[src/rtl/alu_pkg.sv]
// Shared ALU command types: opcode encoding, command layout and packed-width helper.
package alu_pkg;

  localparam int ALU_WIDTH = 8;
  localparam int OP_WIDTH  = 2;

  typedef enum logic [OP_WIDTH-1:0] {
    ALU_ADD = 2'b00,
    ALU_SUB = 2'b01,
    ALU_AND = 2'b10,
    ALU_OR  = 2'b11
  } alu_op_e;

  typedef struct packed {
    logic [ALU_WIDTH-1:0] a;
    logic [ALU_WIDTH-1:0] b;
    alu_op_e              op;
  } alu_cmd_t;

  // Packed bit count of one command for a given operand width.
  function automatic int cmd_bits(input int width);
    return 2 * width + OP_WIDTH;
  endfunction

endpackage

[src/rtl/alu_cmd_fifo.sv]
// Command storage ring buffer; head is read combinationally, push/pop take effect on the clock edge.
// A push while full is dropped even if a pop happens in the same cycle; a pop while empty is ignored.
module alu_cmd_fifo
  import alu_pkg::*;
#(
  parameter int WIDTH = 18,
  parameter int DEPTH = 4,
  localparam int PW   = $clog2(DEPTH),
  localparam int CW   = $clog2(DEPTH + 1)
) (
  input  logic             clk,
  input  logic             reset,
  input  logic             push,
  input  logic             pop,
  input  logic [WIDTH-1:0] wdata,
  output logic [WIDTH-1:0] rdata,
  output logic             full,
  output logic             empty,
  output logic [CW-1:0]    count
);

  logic [WIDTH-1:0] mem [DEPTH];
  logic [PW-1:0]    wr_ptr;
  logic [PW-1:0]    rd_ptr;
  logic             do_push;
  logic             do_pop;

  assign full    = (count == CW'(DEPTH));
  assign empty   = (count == '0);
  assign do_push = push && !full;
  assign do_pop  = pop && !empty;
  assign rdata   = mem[rd_ptr];

  always_ff @(posedge clk) begin
    if (do_push) mem[wr_ptr] <= wdata;
  end

  // DEPTH is a power of two, so pointers wrap by natural overflow.
  always_ff @(posedge clk or posedge reset) begin
    if (reset) begin
      wr_ptr <= '0;
      rd_ptr <= '0;
      count  <= '0;
    end else begin
      if (do_push) wr_ptr <= wr_ptr + PW'(1);
      if (do_pop)  rd_ptr <= rd_ptr + PW'(1);
      case ({do_push, do_pop})
        2'b10:   count <= count + CW'(1);
        2'b01:   count <= count - CW'(1);
        default: count <= count;
      endcase
    end
  end

endmodule

[src/rtl/alu_cmd_queue.sv]
// Queues ALU commands, presents the oldest to an external ALU and registers its result.
// Result valid one cycle after acceptance; output holds while out_ready is low, in_ready drops when full.
module alu_cmd_queue
  import alu_pkg::*;
#(
  parameter int WIDTH = 8,
  parameter int DEPTH = 4
) (
  input  logic                       clk,
  input  logic                       reset,
  input  logic                       in_valid,
  output logic                       in_ready,
  input  logic [WIDTH-1:0]           in_a,
  input  logic [WIDTH-1:0]           in_b,
  input  logic [1:0]                 in_opcode,
  output logic [WIDTH-1:0]           alu_a,
  output logic [WIDTH-1:0]           alu_b,
  output logic [1:0]                 alu_opcode,
  input  logic [WIDTH-1:0]           alu_result,
  output logic                       out_valid,
  input  logic                       out_ready,
  output logic [WIDTH-1:0]           out_result,
  output logic [1:0]                 out_opcode,
  output logic [$clog2(DEPTH+1)-1:0] count
);

  localparam int CMD_W = cmd_bits(WIDTH);

  typedef struct packed {
    logic [WIDTH-1:0] a;
    logic [WIDTH-1:0] b;
    alu_op_e          op;
  } cmd_t;

  cmd_t             wr_cmd;
  cmd_t             head;
  logic [CMD_W-1:0] rd_bits;
  logic             full;
  logic             empty;
  logic             push;
  logic             fire;

  assign wr_cmd   = '{a: in_a, b: in_b, op: alu_op_e'(in_opcode)};
  assign in_ready = !full;
  assign push     = in_valid && in_ready;
  assign fire     = !empty && (!out_valid || out_ready);

  // Stale storage must not leak to the ALU when nothing is queued.
  assign head       = empty ? '0 : cmd_t'(rd_bits);
  assign alu_a      = head.a;
  assign alu_b      = head.b;
  assign alu_opcode = head.op;

  alu_cmd_fifo #(
    .WIDTH(CMD_W),
    .DEPTH(DEPTH)
  ) u_fifo (
    .clk  (clk),
    .reset(reset),
    .push (push),
    .pop  (fire),
    .wdata(wr_cmd),
    .rdata(rd_bits),
    .full (full),
    .empty(empty),
    .count(count)
  );

  always_ff @(posedge clk or posedge reset) begin
    if (reset) begin
      out_valid  <= 1'b0;
      out_result <= '0;
      out_opcode <= '0;
    end else if (fire) begin
      out_valid  <= 1'b1;
      out_result <= alu_result;
      out_opcode <= head.op;
    end else if (out_ready) begin
      out_valid  <= 1'b0;
    end
  end

endmodule

[config.mk]
export PLATFORM = asap7
export DESIGN_NAME = alu_cmd_queue
export DESIGN_NICKNAME = d
export VERILOG_FILES = /design/src/rtl/alu_pkg.sv /design/src/rtl/alu_cmd_fifo.sv /design/src/rtl/alu_cmd_queue.sv
export SDC_FILE = /design/constraint.sdc
export NUM_CORES = 1
export LEC_CHECK = 0
export BUFFER_PORTS_ARGS = -buffer_cell BUFx2_ASAP7_75t_R
export CAP_MARGIN = 20
export CORE_ASPECT_RATIO = 2
export CORE_MARGIN = 0.5
export CORE_UTILIZATION = 45
export CORNER = TC
export CTS_CLUSTER_DIAMETER = 40
export CTS_CLUSTER_SIZE = 14
export DETAILED_ROUTE_END_ITERATION = 12
export MAX_ROUTING_LAYER = M5
export PLACE_DENSITY = 0.68
export REMOVE_ABC_BUFFERS = 1
export SKIP_CTS_REPAIR_TIMING = 1
export SLEW_MARGIN = 20
export SYNTH_ARGS = -nofsm -noshare
export SYNTH_HDL_FRONTEND = slang
export SYNTH_HIERARCHICAL = 1
export SYNTH_MINIMUM_KEEP_SIZE = 0
export SYNTH_SLANG_ARGS = --single-unit
[constraint.sdc]
# times in ps, capacitances in fF
create_clock -name clk -period 269 [get_ports clk]
set_input_delay 13.45 -clock clk [delete_from_list [all_inputs] [get_ports clk]]
set_output_delay 13.45 -clock clk [all_outputs]
set_load 2 [all_outputs]
==> results.ini, run 1 <==
[setup_path]
cp.depth=7
cp_cell_sequence=BUFx6f -> BUFx6f -> BUFx12f -> OA211x2 -> AO21x1 -> AND2x2 -> BUFx3
worst_r2r_endpoint=u_fifo/mem[2][3]
r2r-start=u_fifo/count[0]
path_max_fanout=8
cp.arrival_ps=295
crit_family=buffers and inverters
r2r_slack_ps=-26
start_kind=flip-flop
worst_setup_path_end_kind=output port
reg2reg_depth=10
path_buf_inv=4
required_ps=256
crit_top_cell=BUFx6f
cp_slowest_stage_delay_ps=64
crit_path_top_delay_cell=DFFASRHQNx1
crit_type=flip-flop to output port

[clocking]
cts_buffers=9
clk_pin_slew_worst_paths_ps=28
clockBufferDepth=2
root_buffer=BUFx4
h-tree-depth=3
clkSinkCount=90
clk_latency_ps=65
cts_tree=built

[pwr]
combPwrFrac_pct=58.5
clkPwrFrac_pct=9.8
ir_drop_uv=7580
power.density_mw_per_mm2=32700
total_power_mw=2.76
switching_share_pct=35.7
p_int_mw=1.77
p_seq_share_pct=31.7
p_leak_nw=72.2
net-switching-power_mw=0.983

[logic_synthesis]
syn_area_sq_um=62.7
async_flop_share_pct=20.0
yosys_warnings=33
yosysMostFrequentCell=AO21x1
yosysTopAreaCell=DFFHQNx1
yosys.area_share.adder_pct=0
synth_compound_area_share_pct=22.3
synth_commonest_cells=AO21x1, DFFHQNx1, INVx1, NOR2x1, NAND2x1
synth_comb_area_leader=compound AO/OA/AOI/OAI gates
synthDistinctLibCells=23
synth_area_leaders=DFFHQNx1, AO21x1, DFFASRHQNx1
synthCells=492
synth-xor-area-share_pct=1.54
yosysTopAreaCellShare_pct=33.5
synth-seq-cells=90
syn_area_per_cell_sq_um=0.127
synthSimpleGateAreaFrac_pct=22.1
synth-seq-area-share_pct=44.4
synth_ff_type=DFFHQNx1

[place]
hpwl_microns=823
pre_cts_ws_ps=-17.3
place_area_sq_um=71.2
place_congestion=0.596
portBuffers=62

[status]
outcome=complete, but fails checks
violations=setup timing

[timing]
setup_viol=82
grt_setup_unrepaired=yes
max_freq_mhz=3240
maxSlewViolCount=0
tightest_slew_ps=89.7
fin_crit_sh_pct=115
relSlewSlack_pct=72.0
fin_skew_ps=4.78
hold_viol=0
finalWorstPathRequiredPeriod_ps=308
setup_ws_ps=-39.5
hold_slack_ps=1.41

[global_routing]
grt.total_usage_pct=11.7
grt_max_degree=41
overflow=0
grt_first_pass_wirelength_mm=1.91
grt_pass1_vias=4171

[route]
antenna_left=0
wirelength_mm=1.44
wl_m4_microns=92
wl_m3_microns=815
via_count=4887
drtIter0Drc=77
wl_per_cell_microns=1.81
drc=0
dr.pass1.iters=3
routed_via_density=6.13
wl_m2_microns=503

[die]
core_area_sq_um=136
die_y_microns=17.7
die-area_sq_um=165
start_util_pct=46.1
dieWidth_microns=9.35
num_io_pins=63
fp-row-count=61

[worst_hold_path]
hold_class=primary input to flip-flop
whs_path_depth=4
min_from=in_b[3]
whs_endpoint=u_fifo/mem[3][5]

[job]
drv_cap=0

[final_layout]
final_area_sq_um=84.2
num-fill-cells=708
num_antenna_cells=0
fin_util_pct=61.9
area_delta_synth_final_pct=34.4
drive_gt1_share_pct=47.9
nNetsFinal=700

-- area by class of cell --
| cell class | instances | area (sq um) | share of cell area, % |
|---|---|---|---|
| tie | 18 | 0.787 | 0.935 |
| clock buffer | 12 | 1.66 | 1.97 |
| sequential | 90 | 27.8 | 33.0 |
| inverter | 59 | 2.70 | 3.20 |
| multi-input combinational | 307 | 30.2 | 35.8 |
| timing repair buffer | 185 | 17.2 | 20.4 |
| clock inverter | 4 | 0.365 | 0.433 |
| tap | 122 | 3.56 | 4.22 |
-- cell usage in the layout (no fill, tap or decap), types with 18 or more instances in the layout --
master       Yosys  final
AND2x2          20     18
BUFx6f           9     31
BUFx3            6     31
BUFx2           16    116
NOR2x2           1     22
OA211x2         24     24
AND3x1          37     36
NOR2x1          40     19
OA21x2          30     30
DFFASRHQNx1     18     18
AO21x1          80     80
DFFHQNx1        72     72
TIEHIx1          2     18
NAND2x1         38     38
INVx1           58     56
-- power by group through the flow --
stage | Clock, mW | Combinational [mW] | Sequential, mW
floorplan | 0 | 0.969 | 0.925
global placement | 0 | 1.33 | 0.878
detailed placement | 0 | 1.34 | 0.880
CTS | 0.270 | 1.35 | 0.862
global route | 0.281 | 1.67 | 0.884
finish | 0.269 | 1.61 | 0.875
-- worst max path at each step --
stage | endpoint | from | slack [ps]
final | alu_b[6] | u_fifo/rd_ptr[0] | -39
after global placement | u_fifo/mem[0][10] | u_fifo/count[0] | -11
after global routing | alu_a[5] | u_fifo/rd_ptr[0] | -46
after detailed placement | u_fifo/mem[0][6] | u_fifo/count[0] | -17
after CTS | alu_a[2] | u_fifo/count[2] | -73
after floorplan | out_opcode[0] | u_fifo/rd_ptr[0] | -167
-- flip-flops by register name, summed over array words and instances, names as in the netlist --
| name | cells |
|---|---|
| u_fifo/rd_ptr | 2 |
| u_fifo/wr_ptr | 2 |
| u_fifo/count | 3 |
| u_fifo/mem | 72 |
| out_opcode | 2 |
| out_result | 8 |
| out_valid | 1 |
-- stage by stage --
stage	cells	TNS (ps)
6_report	797	-1749
5_1_grt	797	-2326
4_1_cts	701	-2293
3_5_place_dp	685	-892
3_3_place_gp	685	-560
2_1_floorplan	474	-7815
-- metal layers --
| metal | vias to the layer above | GRT usage, % | part of all wire, % |
|---|---|---|---|
| M6 | 0 | - | 0 |
| M5 | 0 | 2.62 | 2.1 |
| M3 | 251 | 20.1 | 56 |
| M7 | - | - | 0 |
| M4 | 32 | 2.26 | 6.4 |
| M1 | 1943 | - | - |
| M2 | 2661 | 18.6 | 35 |
-- worst register-to-register path, stage delays in order (launching register included) --
cell	delay [ps]
DFFASRHQNx1	66
BUFx3	25
NAND2x2	13
NOR2x1	17
INVx2	12
AND2x4	24
AND2x4	21
OA211x2	43
BUFx6f	33
NOR2x1	15
AO21x1	23
-- cell families (layout without fill, tap and decap cells) --
| kind of cell | Yosys count | count (layout) |
|---|---|---|
| buf+inv | 93 | 260 |
| compound gates | 145 | 145 |
| simple gates | 156 | 156 |
| flops | 90 | 90 |
| xor+xnor | 6 | 6 |
| other cells | 2 | 18 |
No activity file was read; power rests on OpenSTA's default activity.
==> run 2: changes to the inputs <==
--- a/config.mk
+++ b/config.mk
@@ -7,15 +7,17 @@
 export LEC_CHECK = 0
 export BUFFER_PORTS_ARGS = -buffer_cell BUFx2_ASAP7_75t_R
 export CAP_MARGIN = 20
+export CELL_PAD_IN_SITES_DETAIL_PLACEMENT = 1
+export CELL_PAD_IN_SITES_GLOBAL_PLACEMENT = 2
 export CORE_ASPECT_RATIO = 2
 export CORE_MARGIN = 0.5
-export CORE_UTILIZATION = 45
+export CORE_UTILIZATION = 34
 export CORNER = TC
 export CTS_CLUSTER_DIAMETER = 40
 export CTS_CLUSTER_SIZE = 14
 export DETAILED_ROUTE_END_ITERATION = 12
 export MAX_ROUTING_LAYER = M5
-export PLACE_DENSITY = 0.68
+export PLACE_DENSITY = 0.76
 export REMOVE_ABC_BUFFERS = 1
 export SKIP_CTS_REPAIR_TIMING = 1
 export SLEW_MARGIN = 20
==> run 2 against run 1 <==
Final area fell by 0.85%. Via count fell by 1.4%. Final cell count rose by 0.75%. Clock power fell by 7%. Largest power group unchanged. Critical endpoint is now alu_b[4]. The run still ends with setup timing unresolved.
==> results.ini, run 2 (synthesis gave the netlist of run 1 again) <==
[pwr]
p_leak_nw=70.7  ; -2.1%
p_int_mw=1.73  ; -2.7%
total_power_mw=2.71  ; -1.5%
p_seq_share_pct=32.4  ; +0.7 points
power.density_mw_per_mm2=32500  ; -0.68%
clkPwrFrac_pct=9.2  ; -0.6 points
net-switching-power_mw=0.988  ; +0.54%
combPwrFrac_pct=58.4  ; about the same
switching_share_pct=36.4  ; +0.74 points
ir_drop_uv=7750  ; +2.2%

[global_routing]
grt_max_degree=53  ; +29%
grt.total_usage_pct=10.6  ; -1.2 points
grt_first_pass_wirelength_mm=2.17  ; +14%
overflow=0  ; unchanged
grt_pass1_vias=4373  ; +4.8%

[timing]
max_freq_mhz=3180  ; -1.8%
grt_setup_unrepaired=yes
relSlewSlack_pct=70.9  ; -1.1 points
setup_viol=90  ; +9.8%
fin_crit_sh_pct=117  ; +2.1 points
finalWorstPathRequiredPeriod_ps=314  ; +5.55 ps
tightest_slew_ps=93.2  ; +3.46 ps
maxSlewViolCount=0  ; unchanged
hold_slack_ps=2.52  ; +1.11 ps
hold_viol=0  ; unchanged
final.setup.tns_ps=-1628  ; +121 ps
setup_ws_ps=-45.0  ; -5.55 ps
fin_skew_ps=4.22  ; -0.567 ps

[final_layout]
final_common_cell=BUFx2
num_antenna_cells=0  ; unchanged
top_register=u_fifo/mem
largestRegisters=u_fifo/mem: 72 flops, out_result: 8 flops, u_fifo/count: 3 flops
final_area_sq_um=83.5  ; -0.85%
nNetsFinal=688  ; -1.7%
area_delta_synth_final_pct=33.2
largest_reg_flops=72  ; unchanged
final_cell_mix=BUFx2, AO21x1, DFFHQNx1, INVx1
drive_gt1_share_pct=47.4  ; -0.49 points

[place]
pre_cts_ws_ps=-14.7  ; +2.50 ps
hpwl_microns=963  ; +17%
portBuffers=62  ; unchanged
place_area_sq_um=71.7  ; +0.82%
place_congestion=0.552  ; -7.3%

[route]
dr.pass1.iters=4  ; +1
antenna_left=0  ; unchanged
routed_via_density=6.00  ; -2.1%
wl_m2_microns=573  ; +14%
wl_m4_microns=68  ; -26%
drc=0  ; unchanged
via_count=4820  ; -1.4%
wirelength_mm=1.59  ; +9.8%
drtIter0Drc=75  ; -2.6%
wl_m3_microns=907  ; +11%
wl_per_cell_microns=1.97  ; +9.0%

[clocking]
clockBufferDepth=2  ; unchanged
clkSinkCount=90  ; unchanged
clk_pin_slew_worst_paths_ps=28  ; about the same
clk_latency_ps=66  ; about the same
cts_buffers=9  ; unchanged
cts_tree=built
root_buffer=BUFx4
h-tree-depth=3  ; unchanged

[die]
start_util_pct=34.7  ; -11 points
num_io_pins=63  ; unchanged
fp-row-count=70  ; +15%
core_area_sq_um=181  ; +33%
dieWidth_microns=10.6  ; +13%
die_y_microns=20.2  ; +14%
die-area_sq_um=214  ; +30%

[job]
drv_cap=0  ; unchanged

[setup_path]
start_kind=flip-flop
path_max_fanout=26  ; +18
reg2reg_depth=10  ; unchanged
cp.arrival_ps=301  ; +6 ps
worst_setup_path_end_kind=output port
required_ps=256  ; about the same
crit_type=flip-flop to output port

[status]
violations=setup timing
outcome=complete, but fails checks

[worst_hold_path]
hold_class=primary input to flip-flop
whs_path_depth=4  ; unchanged

run 2: metrics by stage:
stage | utilization [%] | cells
after floorplan | - | 474
after global placement | 39.7 | 705
after detailed placement | 39.7 | 705
after CTS | 40.7 | 721
after global routing | 46.2 | 803
final | 46.2 | 803
run 2: final timing paths:
check,startpoint,to,slack (ps)
worst max-delay path,u_fifo/rd_ptr[0],alu_b[4],-45
worst min-delay path,out_ready,out_result[6],3
worst max register to register,u_fifo/count[1],u_fifo/mem[2][15],-25
worst min register to register,u_fifo/mem[3][14],u_fifo/mem[3][14],64
max in group asynchronous,reset,out_valid,225
min in group asynchronous,reset,out_result[2],18
run 2: layout make-up:
type	instances	area, sq um
Clock inverter	4	0.379
Clock buffer	12	1.44
Tie cell	18	0.787
Sequential cell	90	27.8
Multi-Input combinational cell	307	30.4
Tap cell	140	4.08
Timing Repair Buffer	173	15.9
Inverter	59	2.70
Fill cell	1241	97.1
run 2: routing by layer:
layer / global-route usage [%] / share of wire (%)
M5: 2.71 / 2.3
M3: 18.6 / 57
M6: - / 0
M4: 1.62 / 4.3
M2: 16.2 / 36
M7: - / 0
run 2: worst max-delay path, cell delays in order (launching register included):
cell and delay, ps:
DFFASRHQNx1 73, BUFx6f 30, BUFx12f 26, NAND2x1 17, OA21x2 23, AO21x1 20
AND2x2 21, BUFx2 20
run 2: power groups by stage:
stage                     logic [mW]  clock network, mW  registers [mW]
after global placement          1.35                  0           0.877
after CTS                       1.37              0.254           0.861
after floorplan                0.969                  0           0.925
final                           1.59              0.250           0.879
after global routing            1.66              0.266           0.889
after detailed placement        1.36                  0           0.880
